## config.mk

```make
export PLATFORM = ihp-sg13g2
export DESIGN_NAME = jtag_uart_av_master
export DESIGN_NICKNAME = d
export VERILOG_FILES = /design/src/rtl/jtag_uart_av_pkg.sv /design/src/rtl/jua_sync_fifo.sv /design/src/rtl/jtag_uart_av_master.sv
export SDC_FILE = /design/constraint.sdc
export NUM_CORES = 1
export LEC_CHECK = 0
export ABC_AREA = 1
export BUFFER_PORTS_ARGS = -buffer_cell sg13g2_buf_1
export CAP_MARGIN = 20
export CORE_MARGIN = 20
export CORE_UTILIZATION = 59
export CTS_CLUSTER_DIAMETER = 30
export DETAILED_ROUTE_END_ITERATION = 10
export PLACE_DENSITY = 0.79
export SLEW_MARGIN = 20
export SYNTH_ARGS = -nofsm -noshare
export SYNTH_HDL_FRONTEND = slang
export SYNTH_HIERARCHICAL = 1
export SYNTH_SLANG_ARGS = --single-unit
export TNS_END_PERCENT = 50
```

## constraint.sdc

```tcl
create_clock -name clk -period 2.4 [get_ports clk]
set_clock_uncertainty 0.2 [all_clocks]
set_input_delay 0.36 -clock clk [delete_from_list [all_inputs] [get_ports clk]]
set_output_delay 0.36 -clock clk [all_outputs]
set_load 0.02 [all_outputs]
```

## src/rtl/jtag_uart_av_pkg.sv

```systemverilog
// Shared register map, bit positions and FSM encoding for the JTAG UART
// Avalon-MM master.
package jtag_uart_av_pkg;

  localparam logic ADDR_DATA = 1'b0;
  localparam logic ADDR_CTRL = 1'b1;

  localparam int unsigned RVALID_BIT = 15;

  // WSPACE lives in CONTROL, RAVAIL lives in DATA; both are the upper halfword
  localparam int unsigned WSPACE_MSB = 31;
  localparam int unsigned WSPACE_LSB = 16;
  localparam int unsigned RAVAIL_MSB = 31;
  localparam int unsigned RAVAIL_LSB = 16;

  typedef enum logic [1:0] {
    IDLE,
    WR_DATA,
    RD_CTRL,
    RD_DATA
  } state_t;

endpackage

```

## src/rtl/jua_sync_fifo.sv

```systemverilog
// Single-clock FIFO with registered pointers and an occupancy count.
// Push while full and pop while empty are ignored.
module jua_sync_fifo #(
  parameter int unsigned WIDTH = 8,
  parameter int unsigned DEPTH = 16
) (
  input  logic                     clk,
  input  logic                     reset,
  input  logic                     push_i,
  input  logic [WIDTH-1:0]         data_i,
  input  logic                     pop_i,
  output logic [WIDTH-1:0]         data_o,
  output logic                     full_o,
  output logic                     empty_o,
  output logic [$clog2(DEPTH):0]   level_o
);

  localparam int unsigned AW = $clog2(DEPTH);
  localparam logic [AW:0] FULL_LEVEL = (AW+1)'(DEPTH);

  logic [WIDTH-1:0] mem_q [DEPTH];
  logic [AW-1:0]    wr_ptr_q, wr_ptr_d;
  logic [AW-1:0]    rd_ptr_q, rd_ptr_d;
  logic [AW:0]      level_q, level_d;
  logic             push_ok, pop_ok;

  assign full_o  = (level_q == FULL_LEVEL);
  assign empty_o = (level_q == '0);
  assign level_o = level_q;
  assign data_o  = mem_q[rd_ptr_q];

  assign push_ok = push_i && !full_o;
  assign pop_ok  = pop_i && !empty_o;

  always_comb begin
    wr_ptr_d = wr_ptr_q;
    rd_ptr_d = rd_ptr_q;
    level_d  = level_q;
    if (push_ok) wr_ptr_d = wr_ptr_q + AW'(1);
    if (pop_ok)  rd_ptr_d = rd_ptr_q + AW'(1);
    case ({push_ok, pop_ok})
      2'b10:   level_d = level_q + (AW+1)'(1);
      2'b01:   level_d = level_q - (AW+1)'(1);
      default: level_d = level_q;
    endcase
  end

  always_ff @(posedge clk) begin
    if (reset) begin
      wr_ptr_q <= '0;
      rd_ptr_q <= '0;
      level_q  <= '0;
    end else begin
      wr_ptr_q <= wr_ptr_d;
      rd_ptr_q <= rd_ptr_d;
      level_q  <= level_d;
    end
  end

  always_ff @(posedge clk) begin
    if (push_ok) mem_q[wr_ptr_q] <= data_i;
  end

endmodule

```

## src/rtl/jtag_uart_av_master.sv

```systemverilog
// Avalon-MM master that feeds TX bytes into a JTAG UART data register when
// WSPACE allows, and polls the same register for RX bytes.
module jtag_uart_av_master
  import jtag_uart_av_pkg::*;
#(
  parameter int unsigned TX_DEPTH    = 16,
  parameter int unsigned POLL_CYCLES = 1024
) (
  input  logic                        clk,
  input  logic                        reset,
  input  logic                        tx_valid,
  input  logic [7:0]                  tx_data,
  output logic                        tx_ready,
  output logic                        rx_valid,
  output logic [7:0]                  rx_data,
  input  logic                        rx_ready,
  output logic [$clog2(TX_DEPTH):0]   tx_level,
  output logic                        av_chipselect,
  output logic                        av_address,
  output logic                        av_read_n,
  output logic                        av_write_n,
  output logic [31:0]                 av_writedata,
  input  logic [31:0]                 av_readdata,
  input  logic                        av_waitrequest
);

  localparam int unsigned PW = $clog2(POLL_CYCLES) + 1;
  localparam logic [PW-1:0] POLL_RELOAD = PW'(POLL_CYCLES - 1);

  state_t        state_q, state_d;
  logic [15:0]   wspace_q, wspace_d;
  logic [15:0]   ravail_q, ravail_d;
  logic [PW-1:0] poll_q, poll_d;
  logic          rx_valid_q, rx_valid_d;
  logic [7:0]    rx_data_q, rx_data_d;
  logic          cs_q, cs_d;
  logic          addr_q, addr_d;
  logic          rd_n_q, rd_n_d;
  logic          wr_n_q, wr_n_d;
  logic [31:0]   wdata_q, wdata_d;

  logic          fifo_full, fifo_empty, fifo_pop, fifo_push;
  logic [7:0]    fifo_dout;
  logic          unused_readdata;

  assign unused_readdata = ^av_readdata[14:8];

  assign tx_ready  = !fifo_full && !reset;
  assign fifo_push = tx_valid && tx_ready;

  jua_sync_fifo #(
    .WIDTH (8),
    .DEPTH (TX_DEPTH)
  ) u_tx_fifo (
    .clk     (clk),
    .reset   (reset),
    .push_i  (fifo_push),
    .data_i  (tx_data),
    .pop_i   (fifo_pop),
    .data_o  (fifo_dout),
    .full_o  (fifo_full),
    .empty_o (fifo_empty),
    .level_o (tx_level)
  );

  always_comb begin
    state_d    = state_q;
    wspace_d   = wspace_q;
    ravail_d   = ravail_q;
    poll_d     = poll_q;
    rx_valid_d = rx_valid_q;
    rx_data_d  = rx_data_q;
    wdata_d    = wdata_q;
    fifo_pop   = 1'b0;

    // Consumer handshake first so a same-cycle load below overrides the clear
    if (rx_valid_q && rx_ready) rx_valid_d = 1'b0;

    case (state_q)
      IDLE: begin
        if (!fifo_empty && wspace_q != '0) begin
          state_d = WR_DATA;
          wdata_d = {24'b0, fifo_dout};
        end else if (!fifo_empty && poll_q == '0) begin
          state_d = RD_CTRL;
        end else if (!rx_valid_q && (ravail_q != '0 || poll_q == '0)) begin
          state_d = RD_DATA;
        end else if (poll_q != '0) begin
          poll_d = poll_q - PW'(1);
        end
      end
      WR_DATA: begin
        if (!av_waitrequest) begin
          fifo_pop = 1'b1;
          wspace_d = wspace_q - 16'd1;
          state_d  = IDLE;
        end
      end
      RD_CTRL: begin
        if (!av_waitrequest) begin
          wspace_d = av_readdata[WSPACE_MSB:WSPACE_LSB];
          poll_d   = POLL_RELOAD;
          state_d  = IDLE;
        end
      end
      RD_DATA: begin
        if (!av_waitrequest) begin
          if (av_readdata[RVALID_BIT]) begin
            rx_data_d  = av_readdata[7:0];
            rx_valid_d = 1'b1;
            ravail_d   = av_readdata[RAVAIL_MSB:RAVAIL_LSB];
          end else begin
            ravail_d = '0;
            poll_d   = POLL_RELOAD;
          end
          state_d = IDLE;
        end
      end
      default: state_d = IDLE;
    endcase

    // Bus strobes are registered copies of the next state, so they drop on
    // the edge after completion and hold steady while stalled.
    cs_d   = (state_d != IDLE);
    addr_d = (state_d == RD_CTRL) ? ADDR_CTRL : ADDR_DATA;
    rd_n_d = !((state_d == RD_CTRL) || (state_d == RD_DATA));
    wr_n_d = (state_d != WR_DATA);
  end

  always_ff @(posedge clk) begin
    if (reset) begin
      state_q    <= IDLE;
      wspace_q   <= '0;
      ravail_q   <= '0;
      poll_q     <= '0;
      rx_valid_q <= 1'b0;
      rx_data_q  <= '0;
      cs_q       <= 1'b0;
      addr_q     <= ADDR_DATA;
      rd_n_q     <= 1'b1;
      wr_n_q     <= 1'b1;
      wdata_q    <= '0;
    end else begin
      state_q    <= state_d;
      wspace_q   <= wspace_d;
      ravail_q   <= ravail_d;
      poll_q     <= poll_d;
      rx_valid_q <= rx_valid_d;
      rx_data_q  <= rx_data_d;
      cs_q       <= cs_d;
      addr_q     <= addr_d;
      rd_n_q     <= rd_n_d;
      wr_n_q     <= wr_n_d;
      wdata_q    <= wdata_d;
    end
  end

  assign rx_valid      = rx_valid_q;
  assign rx_data       = rx_data_q;
  assign av_chipselect = cs_q;
  assign av_address    = addr_q;
  assign av_read_n     = rd_n_q;
  assign av_write_n    = wr_n_q;
  assign av_writedata  = wdata_q;

endmodule
```

======== Word level (Yosys, flattened, before mapping) ========
Memories as Yosys holds them, arrays and structs flattened. A register that Yosys moved wholly into a read port is not among the register bits.
Index checks and enable logic that the tools add are counted.
storage, ports and cells
  flip-flop bits (word level) ............. 71
  output and inout bits ................... 51
  memories kept ........................... 1
  logic and storage cells ................. 96
  input port bits ......................... 45
  bits in writable memories ............... 128
cells by class
  eq/ne operators ......................... 17
  $add $sub $neg .......................... 6
  bitwise operators ....................... 1
  reductions and logical operators ........ 31
  multiplexer cells ....................... 27
memories
  memory           depth  bits a word  rd ports  clocked after memory_dff  write ports  line                 text
  u_tx_fifo.mem_q  16     8            1         1                         1            jua_sync_fifo.sv:21  logic [WIDTH-1:0] mem_q [DEPTH];
operators with widths
  operator                                                               number
  11-bit 2-to-1 mux                                                      7
  16-bit 2-to-1 mux                                                      3
  11-bit one-hot mux with 3 select lines                                 1
  16-bit one-hot mux with 2 select lines                                 1
  16-bit nonzero test                                                    2
  2-bit inequality test (second input constant)                          8
  16-bit by 1-bit subtractor with 16-bit output (second input constant)  1
  11-bit zero test                                                       1
  11-bit nonzero test                                                    1
  11-bit by 1-bit subtractor with 11-bit output (second input constant)  1
  2-bit == test (second input constant)                                  5
  5-bit one-hot mux with 2 select lines                                  1
  1-bit 2-to-1 mux                                                       9
  4-bit by 1-bit adder with 4-bit output (second input constant)         2
  1-bit logical AND                                                      8
  2-bit 2-to-1 mux                                                       4
  8-bit AND reduction                                                    1
  3-bit AND reduction                                                    2
  2-bit nonzero test                                                     3
  5-bit by 1-bit adder with 5-bit output (second input constant)         1
  5-bit == test (second input constant)                                  1
  1-bit zero test                                                        5
  5-bit zero test                                                        1
  5-bit by 1-bit subtractor with 5-bit output (second input constant)    1
  other kinds (9)                                                        12

======== Longest topological paths before layout ========
Gate-level depths: netlist of the first run.
  depth after elaboration ................. 10
  mapped depth ............................ 14
  depth with buffers taken out ............ 14

======== Hierarchy ========
Netlist of the first run, hierarchy kept.
by module, submodules not included
  module               times used  area an instance (um2)  sequential area each (um2)  cells an instance
  jua_sync_fifo        1           12668.1                 7103.4                      811
  jtag_uart_av_master  1           6371.6                  3233.3                      435

======== Worst setup path after synthesis of the first run ========
OpenSTA, ideal clock, no wires.
  path type ............................... register to register
  start ................................... register wspace_q[0]
  end ..................................... register poll_q[10]
  setup time .............................. 119 ps
  path buffers ............................ 2
  data required time ...................... 2081 ps
  arrival ................................. 1574 ps
  period minus slack after synthesis ...... 1894 ps
  stages on the path, launching flop included .. 15
  slack ................................... 506 ps
  cells stage by stage .................... dfrbpq_1 -> nor2_2 -> nand3_1 -> nor3_2 -> nand3_1 -> nor3_2 -> nand3_1 -> nor3_2 -> nand3_1 -> nand3_1 -> buf_8 -> nand2_2 -> buf_4 -> nand2_1 -> nor2b_2
on the way
  word-level cells in the longest chain between the ends .. 4
RTL lines
  what                                    line                        text
  start: declaration                      jtag_uart_av_master.sv:31   logic [15:0] wspace_q, wspace_d;
  start signal: assignment                jtag_uart_av_master.sv:145  wspace_q <= wspace_d;
  16-bit nonzero test                     jtag_uart_av_master.sv:81   if (!fifo_empty && wspace_q != '0) begin
  1-bit logical AND                       jtag_uart_av_master.sv:81
  2-bit inequality test (no source line)  n/a
  8-bit AND reduction (no source line)    n/a
  end signal: assignment                  jtag_uart_av_master.sv:147  poll_q <= poll_d;
  end: declaration                        jtag_uart_av_master.sv:33   logic [PW-1:0] poll_q, poll_d;
Every way passes these cells.
A chain may end at the register's enable or synchronous reset.

======== Worst setup path after layout of the first run ========
  start ................................... register wspace_q[1]
  end ..................................... register wspace_q[3]
on the way
  word-level cells in the longest chain between the ends .. 3
RTL lines
  what                                           line                       text
  16-bit by 1-bit subtractor with 16-bit output  jtag_uart_av_master.sv:95  wspace_d = wspace_q - 16'd1;
  16-bit 2-to-1 mux                              jtag_uart_av_master.sv:93  if (!av_waitrequest) begin
  16-bit one-hot mux with 2 select lines         jtag_uart_av_master.sv:79  case (state_q)
Every way passes these cells. The select of a mux whose other input is x is not followed.

==> results of run 1 <==
==> worst max-delay path by stage <==
stage	cells past startpoint	end	slack [ns]
global placement	14	poll_q[0]	0.24
finish	26	wspace_q[3]	-0.19
global route	26	wspace_q[3]	-0.29
floorplan	14	poll_q[10]	0.51
detailed placement	14	poll_q[3]	0.18
CTS	14	poll_q[3]	0.06
==> metal layers <==
layer   vias to the layer above  GRT usage, %  wire length [um]
Metal5                        -             0                45
Metal4                       10         0.669              3830
Metal1                     4979             -                 -
Metal2                     4716          32.2             23800
Metal3                      603          15.5             16900
==> Yosys cell counts <==
cell	instances
dfrbpq_1	211
o21ai_1	210
nand2_1	208
inv_1	116
nand3_1	84
a21oi_1	81
buf_1	73
nor2_1	72
nand2b_1	31
nor3_1	28
nand2_2	21
a22oi_1	17
nor2b_2	13
buf_2	11
nor2b_1	9
a21o_1	7
buf_4	7
nor2_2	6
nor3_2	6
nor4_1	6
xnor2_1	6
a221oi_1	4
buf_8	4
nand3b_1	4
and2_1	3
inv_2	2
tiehi	2
a21oi_2	1
and4_1	1
inv_4	1
tielo	1
==> where the power goes <==
group          internal [W]  switching, W
clock network       0.00506       0.00174
logic               0.00111       0.00156
registers           0.00532      0.000182
==> what timing repair did <==
item	in CTS	in global routing
endpoints found under the setup margin	0	25
setup buffers	0	32
endpoints found under the hold margin	40	0
gates resized for setup	0	14
hold buffers	33	0
==> worst max-delay path, delay by kind of cell, from the launching register on <==
family / cells / cell delay [ns]
buf+inv: 21 / 1.61
flops: 1 / 0.19
compound gates: 2 / 0.22
simple gates: 3 / 0.23
==> cells by family after synthesis <==
kind of cell	Yosys count	synth area share [%]
and+or+nand+nor	492	21.7
DFF	211	54.3
AOI/OAI and AO/OA	320	15.7
xor gates and xnor gates	6	0.457
other	3	0.114
buffers and inverters	214	7.79
==> layout make-up <==
| type | count | area [um^2] | share of cell area [%] |
|---|---|---|---|
| clock buffer | 86 | 3770 | 14.5 |
| clock inverter | 30 | 205 | 0.787 |
| inverter | 119 | 660 | 2.54 |
| multi-input combinational | 818 | 7240 | 27.8 |
| sequential | 211 | 10300 | 39.7 |
| tie | 235 | 1710 | 6.55 |
| timing repair buffer | 243 | 2120 | 8.13 |
==> per-stage QoR <==
step	cell area (um^2)	power, W	hold slack (ns)	setup WS [ns]	TNS, ns
6_report	26000	0.0150	0.0523	-0.188	-1.23
5_1_grt	26000	0.0154	0.0238	-0.292	-3.22
4_1_cts	25700	0.0145	0.0294	0.0556	0
3_5_place_dp	21200	0.00758	0.0800	0.181	0
3_3_place_gp	21200	0.00751	0.0756	0.236	0
2_1_floorplan	20700	0.00718	0.0569	0.506	0
==> sequential cells by signal (all words and copies together), names as in the netlist, named ones only <==
signal	cells
av_write_n	1
u_tx_fifo/mem_q	128
state_q	2
wspace_q	16
av_writedata	8
rx_data	8
av_address	1
u_tx_fifo/wr_ptr_q	4
rx_valid	1
u_tx_fifo/level_o	5
ravail_q	16
av_chipselect	1
av_read_n	1
poll_q	11
u_tx_fifo/rd_ptr_q	4
==> results.cfg, run 1 <==
[run_status]
run_status = finished, violations left
violations = max-fanout violations, negative setup slack

[clock_network]
cts.sinks = 211
clk_latency_ns = 0.39
cts_tree = done
htree_levels = 4
cts_buffers = 74
clkTransAtPathRegs_ns = 0.02
root_buffer = buf_8
clk_path_buf_depth = 3

[global_routing]
gr-total-overflow = 0
grt_pass1_vias = 9593
antenna_found_initial = 0
track_usage_pct = 11.6
grt_pass1_wl_um = 65300
grt_max_degree = 17

[synth]
ys_ff_latch = 211
ys_types = 31
synth_warnings = 4
yosysTopAreaCellShare_pct = 54.3
yosys.area.top_type = dfrbpq_1
syn_inst = 1246
ys_top_cells_by_area = dfrbpq_1 54%, o21ai_1 10%, nand2_1 7.9%
yosysSeqAreaShare_pct = 54.3
syn-mean-instance-area_um2 = 15.3
synth_area_um2 = 19000

[timing]
finalHoldViolations = 0
layout_min_cycle_time_ns = 2.59
setup_viol = 25
maxSlewViolCount = 0
slew_headroom_pct = 81.1
drv_fanout = 1
worst_slack_ns = -0.188
period_share_pct = 108
worst_slew_pin_slew_ns = 0.474
clock.fmax_mhz = 386

[critical_path]
regToRegSetupSlack_ns = -0.19
crit_path_top_delay_cell = dfrbpq_2
cp_data_required_time_ns = 2.44
timing.rr.start = wspace_q[1]
critical_path_class = reg -> reg
crit_top_cell = buf_1
slowest_delay_ns = 0.19
rr_worst_depth = 26
startpoint_type = flop
rr_endpoint = wspace_q[3]
crit_path_start = wspace_q[1]
critPathMaxFanout = 3
crit_arrival_ns = 2.63
crit_path_end_kind = flop

[drt]
drt-total-wl_um = 44500
dr.pass1.iters = 5
drt-wirelength-per-cell_um = 25.6
vias_per_cell = 5.92
drtIter0Drc = 828
vias = 10300
drc = 0
ant_nets = 0

[die]
fp.dieW_um = 220
core_um2 = 31100
die_h_um = 220
n_tap_cell = 0
row_count = 46
start_util_pct = 61.2
dieArea_um2 = 48200
io_pins = 96

[power_and_ir_drop]
power_leakage_nw = 558
powerDensity_nw_per_um2 = 575
irDropWorstVdd_mv = 13.8

[cells_and_area]
post-route-util_pct = 83.6
n_fill_cell = 1027
final_nets = 1747
final_common_cell = tiehi
layout_common_cells = 211 x tiehi, 210 x o21ai_1, 209 x dfrbpq_1, 206 x nand2_1, 205 x buf_1
drive_gt1_share_pct = 9.53
area_growth_pct = 36.8
fin_cells = 1742
n_antenna_cell = 0

[hold_path]
hold_depth = 2
hold_path.startpoint = reset
hold_end = wspace_q[11]
worstHoldPathType = in -> reg

[placement]
place_hpwl_um = 26900
place_congestion = 0.500
io_buffers = 64
dp.cells = 1561

[flow_run]
cap_violations = 0
No activity file was read; power rests on OpenSTA's default activity.
==> run 2: changes to the inputs <==
--- a/config.mk
+++ b/config.mk
@@ -16,6 +16,5 @@
 export SLEW_MARGIN = 20
 export SYNTH_ARGS = -nofsm -noshare
 export SYNTH_HDL_FRONTEND = slang
-export SYNTH_HIERARCHICAL = 1
 export SYNTH_SLANG_ARGS = --single-unit
 export TNS_END_PERCENT = 50
==> run 2 against run 1 <==
Net effect:
- the flow now finishes without violations
- flip-flop and latch count is 4 lower
- global-route usage is 0.89 points lower
- die area is 2.7% lower
- clock power is 13% lower
- core utilization is 4.3 points lower
- worst hold slack worse by 0.0029 ns
- critical path depth is 11 lower
- largest cell class unchanged
==> results.cfg, run 2 <==
[run_status]
run_status = completed

[cells_and_area]
area_growth_pct = 32.1
multiInputGateArea_um2 = 7010
seqCellArea_um2 = 10100
n_antenna_cell = 0
post-route-util_pct = 79.4
largestRegisters = u_tx_fifo.mem_q x128, ravail_q x16, wspace_q x16
regMostFlops = u_tx_fifo.mem_q
layout_common_cells = 211 x nand2_1, 207 x dfrbpq_1, 207 x tiehi, 188 x buf_1, 172 x o21ai_1
drive_gt1_share_pct = 8.43
n_fill_cell = 1187
final_common_cell = nand2_1
largest_register_ffs = 128
fin_area_um2 = 24300
final_nets = 1629
fin_cells = 1625

[placement]
dp.cells = 1494
place_hpwl_um = 27100
placed_area_um2 = 20600
place_congestion = 0.553
io_buffers = 64

[critical_path]
crit_path_start = wspace_q[0]
path_delay_family = simple AND/OR/NAND/NOR gates
crit_top_cell = nand3_1
critPathMaxFanout = 8
startpoint_type = flop
crit_arrival_ns = 2.34
critical_path_class = reg -> reg
crit_path_top_delay_cell = dfrbpq_1
rr_worst_depth = 15
crit_end = av_writedata[1]
regToRegSetupSlack_ns = 0.06
worstSetupPathDepth = 15
crit_path_end_kind = flop
slowest_delay_ns = 0.21
rr_endpoint = av_writedata[1]
critPathBufInv = 3
cp_data_required_time_ns = 2.40
timing.rr.start = wspace_q[0]
path_cells = nor2_2 > nand3_1 > nor3_2 > nand3_1 > nor3_2 > nand3_1 > nor3_2 > nand3_1 > nand3_1 > buf_1 > buf_2 > buf_4 > nor2_1 > a21oi_1 > nor2_1

[global_routing]
grt_pass1_wl_um = 59900
gr-total-overflow = 0
grt_max_degree = 9
grt_pass1_vias = 8951
track_usage_pct = 10.7
antenna_found_initial = 0

[timing]
worst_slew_pin_slew_ns = 0.338
slew_headroom_pct = 86.5
finalHoldViolations = 0
setup_viol = 0
layout_min_cycle_time_ns = 2.34
drv_fanout = 0
clock.fmax_mhz = 427
maxSlewViolCount = 0
period_share_pct = 97.6
fin_tns_setup_ns = 0

[clock_network]
cts_tree = done
htree_levels = 3
root_buffer = buf_8
clk_path_buf_depth = 3
clk_latency_ns = 0.32
cts_buffers = 64
cts.sinks = 207
clkTransAtPathRegs_ns = 0.02

[drt]
ant_nets = 0
dr.pass1.iters = 4
drc = 0
drtIter0Drc = 586
drt-total-wl_um = 38300
drt-wirelength-per-cell_um = 23.6
vias_per_cell = 5.68
vias = 9226

[die]
n_tap_cell = 0
die_h_um = 217
row_count = 46
start_util_pct = 60.1
core_um2 = 30600
io_pins = 96
dieArea_um2 = 46900
fp.dieW_um = 217

[power_and_ir_drop]
total_power_w = 0.0135
powerDensity_nw_per_um2 = 554
irDropWorstVdd_mv = 12.8
power_leakage_nw = 590

[synth]
ys_top_cells_by_area = dfrbpq_1 55%, o21ai_1 8.5%, nand2_1 8.4%
ys_types = 30
yosysSeqAreaShare_pct = 55.1
synth_warnings = 1
yosys.area.top_type = dfrbpq_1
syn_inst = 1186
yosysMostFrequentCell = nand2_1
syn-mean-instance-area_um2 = 15.5
yosysTopAreaCellShare_pct = 55.1
ys.flop_type = dfrbpq_1
ys_ff_latch = 207
yosys-top-cells-count = 212 x nand2_1, 207 x dfrbpq_1, 172 x o21ai_1
synth_area_um2 = 18400

[hold_path]
worstHoldPathType = in -> reg

[flow_run]
cap_violations = 0
## run 2: cell types whose count changed in the layout (fill, tap and decap cells not counted), moves of 19 or more
cell	before	now
inv_1	129	85
nand2b_1	31	57
buf_16	80	61
nand3_1	84	65
o21ai_1	210	172
dlygate4sd3_1	33	8
## run 2: final cells by class
| class | instances | area share [%] |
|---|---|---|
| flip-flops and latches | 207 | 41.7 |
| tie cells | 231 | 6.90 |
| inverters | 78 | 1.75 |
| multi-input cells | 797 | 28.8 |
| clock inverters | 24 | 0.746 |
| clock buffers | 83 | 13.5 |
| repair buffers | 205 | 6.55 |
## run 2: cell families (layout without fill, tap and decap cells)
family | Yosys count | in the layout | synth area share [%]
flops | 207 | 207 | 55.1
other cells | 2 | 231 | 0.0789
simple gates | 484 | 484 | 21.7
buf+inv | 180 | 390 | 6.74
xor+xnor | 6 | 6 | 0.473
compound gates | 307 | 307 | 15.9
## run 2: what timing repair did
action / in CTS / in global routing
hold buffers: 8 / 0
endpoints found under the hold margin: 8 / 0
resized for setup: 0 / 3
setup buffers: 0 / 16
endpoints found under the setup margin: 0 / 23
## run 2: report_power, final
part / total [W] / internal [W] / switching (W)
logic: 0.00226 / 0.000958 / 0.00130
clock network: 0.00592 / 0.00438 / 0.00154
registers: 0.00530 / 0.00515 / 0.000141
## run 2: stage by stage
| stage | hold slack, ns | worst slack, ns |
|---|---|---|
| global route | 0.0291 | -0.125 |
| floorplan | 0.0657 | 0.486 |
| detailed placement | 0.0794 | 0.161 |
| CTS | 0.0205 | 0.0569 |
| finish | 0.0494 | 0.0587 |
| global placement | 0.0750 | 0.216 |
## run 2: per-layer routing
| metal | routed length (um) | vias to the layer above | share of wire [%] | GRT usage (%) |
|---|---|---|---|---|
| Metal4 | 2380 | 5 | 6.2 | 0.430 |
| Metal1 | - | 4705 | - | - |
| Metal3 | 15000 | 375 | 39 | 15.1 |
| Metal2 | 20900 | 4141 | 55 | 28.9 |
| Metal5 | 29 | - | 0.076 | 0.0220 |
## run 2: worst min path at each step
stage | from | endpoint | slack (ns) | cells after the start
after floorplan | u_tx_fifo.mem_q[0][0] | u_tx_fifo.mem_q[0][0] | 0.07 | 2
after global placement | u_tx_fifo.mem_q[1][3] | u_tx_fifo.mem_q[1][3] | 0.07 | 2
after detailed placement | u_tx_fifo.mem_q[12][5] | u_tx_fifo.mem_q[12][5] | 0.08 | 2
after CTS | av_readdata[18] | ravail_q[2] | 0.02 | 3
after global routing | av_readdata[18] | ravail_q[2] | 0.03 | 3
final | av_readdata[28] | ravail_q[12] | 0.05 | 3
## run 2: tightest hold or removal path: stages
cell and delay, ns:
buf_1 0.06, a22oi_1 0.07, nor2_1 0.04
==> run 3: changes to the inputs <==
--- a/config.mk
+++ b/config.mk
@@ -8,7 +8,7 @@
 export ABC_AREA = 1
 export BUFFER_PORTS_ARGS = -buffer_cell sg13g2_buf_1
 export CAP_MARGIN = 20
-export CORE_MARGIN = 20
+export CORE_MARGIN = 35
 export CORE_UTILIZATION = 59
 export CTS_CLUSTER_DIAMETER = 30
 export DETAILED_ROUTE_END_ITERATION = 10
==> run 3 against run 2 <==
Net effect:
- the flow now finishes with violations (max-fanout violations, negative setup slack)
- flip-flop and latch count is the same
- power grew 10%
- routed wire length increased by 20%
- cell area rose by 4.1%
- sequential share of layout area is 1.6 points lower
- non-clock buffer count up 12
- clock power increased by 21%
- register-to-register slack worse by 0.09 ns
- global-route usage down 0.92 points
- setup slack worse by 0.088 ns
- first-iteration DRC count is 33% higher
- combinational power grew 6%
- critical endpoint is now av_write_n
==> results.cfg, run 3 (same netlist as run 2, synthesis figures left out) <==
[flow_run]
cap_violations = 0

[timing]
clock.fmax_mhz = 412
layout_min_cycle_time_ns = 2.43
fin_hold_ws_ns = 0.0249
worst_slew_pin_slew_ns = 0.398
period_share_pct = 101
worst_slack_ns = -0.0294
slew_headroom_pct = 84.1
maxSlewViolCount = 0
finalHoldViolations = 0
drv_fanout = 1
setup_viol = 8

[hold_path]
hold_path.startpoint = av_readdata[23]
worstHoldPathType = in -> reg

[critical_path]
crit_path_start = wspace_q[1]
slowest_delay_ns = 0.20
crit_top_cell = nand3_1
critPathMaxFanout = 7
path_delay_family = simple AND/OR/NAND/NOR gates
timing.rr.start = wspace_q[1]
startpoint_type = flop
crit_arrival_ns = 2.50
cp_data_required_time_ns = 2.47
critPathBufInv = 4
crit_path_end_kind = flop
crit_path_top_delay_cell = dfrbpq_1
path_cells = nor2_2 > nand3_1 > nor3_2 > nand3_1 > buf_2 > nor3_2 > nand3_1 > nor3_2 > nand3_1 > nand3_1 > buf_4 > buf_2 > nand2_1 > nand2_1 > inv_1 > nand2b_1
critical_path_class = reg -> reg

[cells_and_area]
layout_common_cells = 210 x nand2_1, 207 x tiehi, 206 x dfrbpq_1, 184 x buf_1, 172 x o21ai_1
largest_register_ffs = 128
final_nets = 1651
drive_gt1_share_pct = 9.28
seqCellArea_um2 = 10100
final_common_cell = nand2_1
n_antenna_cell = 0
n_fill_cell = 965
area_growth_pct = 37.5
fin_cells = 1649
regMostFlops = u_tx_fifo.mem_q
largestRegisters = u_tx_fifo.mem_q x128, ravail_q x16, wspace_q x16
multiInputGateArea_um2 = 7030

[drt]
dr.pass1.iters = 5
drtIter0Drc = 782
drc = 0
drt-wirelength-per-cell_um = 27.9
vias = 10000
drt-total-wl_um = 46000
vias_per_cell = 6.09
ant_nets = 0

[placement]
io_buffers = 64
place_congestion = 0.551
dp.cells = 1489
place_hpwl_um = 28600

[clock_network]
htree_levels = 4
clk_path_buf_depth = 3
root_buffer = buf_8
cts_tree = done
clk_latency_ns = 0.38
cts_buffers = 74
cts.sinks = 207
clkTransAtPathRegs_ns = 0.02

[die]
fp.dieW_um = 247
dieArea_um2 = 60800
n_tap_cell = 0
io_pins = 96
core_um2 = 30000
start_util_pct = 61.4
row_count = 45
die_h_um = 247

[global_routing]
gr-total-overflow = 0
antenna_found_initial = 0
track_usage_pct = 9.76
grt_pass1_vias = 9497
grt_pass1_wl_um = 69400
grt_max_degree = 17

[power_and_ir_drop]
seq_power_share_pct = 35.7
irDropWorstVdd_mv = 16.5
pwr-share-comb_pct = 16.1
p_int_w = 0.0115
power_leakage_nw = 531
powerDensity_nw_per_um2 = 588
switchingPower_w = 0.00339
power_frac_clock_pct = 48.2
p_sw_share_pct = 22.8

[run_status]
violations = max-fanout violations, negative setup slack
run_status = finished, violations left
## run 3: cell types whose count changed in the layout (fill, tap and decap cells not counted), sizes merged
cell	change
dlygate4sd3	+17
buf	+7
## run 3: metal layers
layer | global-route usage (%) | routed length, um | share of wire [%]
Metal5 | 0 | 15 | 0.033
Metal4 | 0.984 | 4030 | 8.8
Metal3 | 13.3 | 17400 | 38
Metal2 | 26.1 | 24500 | 53
## run 3: layout make-up
class	count	area share, %
clock buffers	95	15.9
clock inverters	24	0.688
inverters	78	1.69
multi-input cells	797	27.8
flip-flops and latches	207	40.1
tie cells	231	6.63
repair buffers	217	7.22
## run 3: per-stage QoR
stage	worst slack (ns)	total power, W	TNS [ns]	utilization [%]	cell area [um^2]
final	-0.0294	0.0149	-0.124	84.4	25300
after detailed placement	0.115	0.00725	0	68.5	20500
after global routing	-0.0963	0.0153	-1.11	84.4	25300
after CTS	0.0123	0.0145	0	84.0	25200
after global placement	0.230	0.00717	0	68.5	20500
after floorplan	0.486	0.00694	0	-	20100
## run 3: final timing paths
kind	to	slack (ns)	cells past startpoint
max reg2reg	av_write_n	-0.03	16
min	ravail_q[7]	0.02	3
max	av_write_n	-0.03	16
min reg2reg	u_tx_fifo.mem_q[1][3]	0.09	2
## run 3: repair_timing
action / in CTS / in global routing
resized for setup: 0 / 9
setup buffers: 2 / 14
endpoints found under the hold margin: 25 / 0
hold buffers: 25 / 0
endpoints found under the setup margin: 8 / 25
pin swaps: 2 / 9
## run 3: power by group through the flow
stage | Combinational (W) | Sequential (W) | Clock, W
6_report | 0.00240 | 0.00531 | 0.00717
5_1_grt | 0.00259 | 0.00533 | 0.00734
4_1_cts | 0.00205 | 0.00529 | 0.00713
3_5_place_dp | 0.00193 | 0.00532 | 0
3_3_place_gp | 0.00187 | 0.00531 | 0
2_1_floorplan | 0.00162 | 0.00532 | 0
## run 3: worst min-delay path, stage by stage
cell	delay, ns
buf_1	0.09
a22oi_1	0.08
nor2_1	0.04
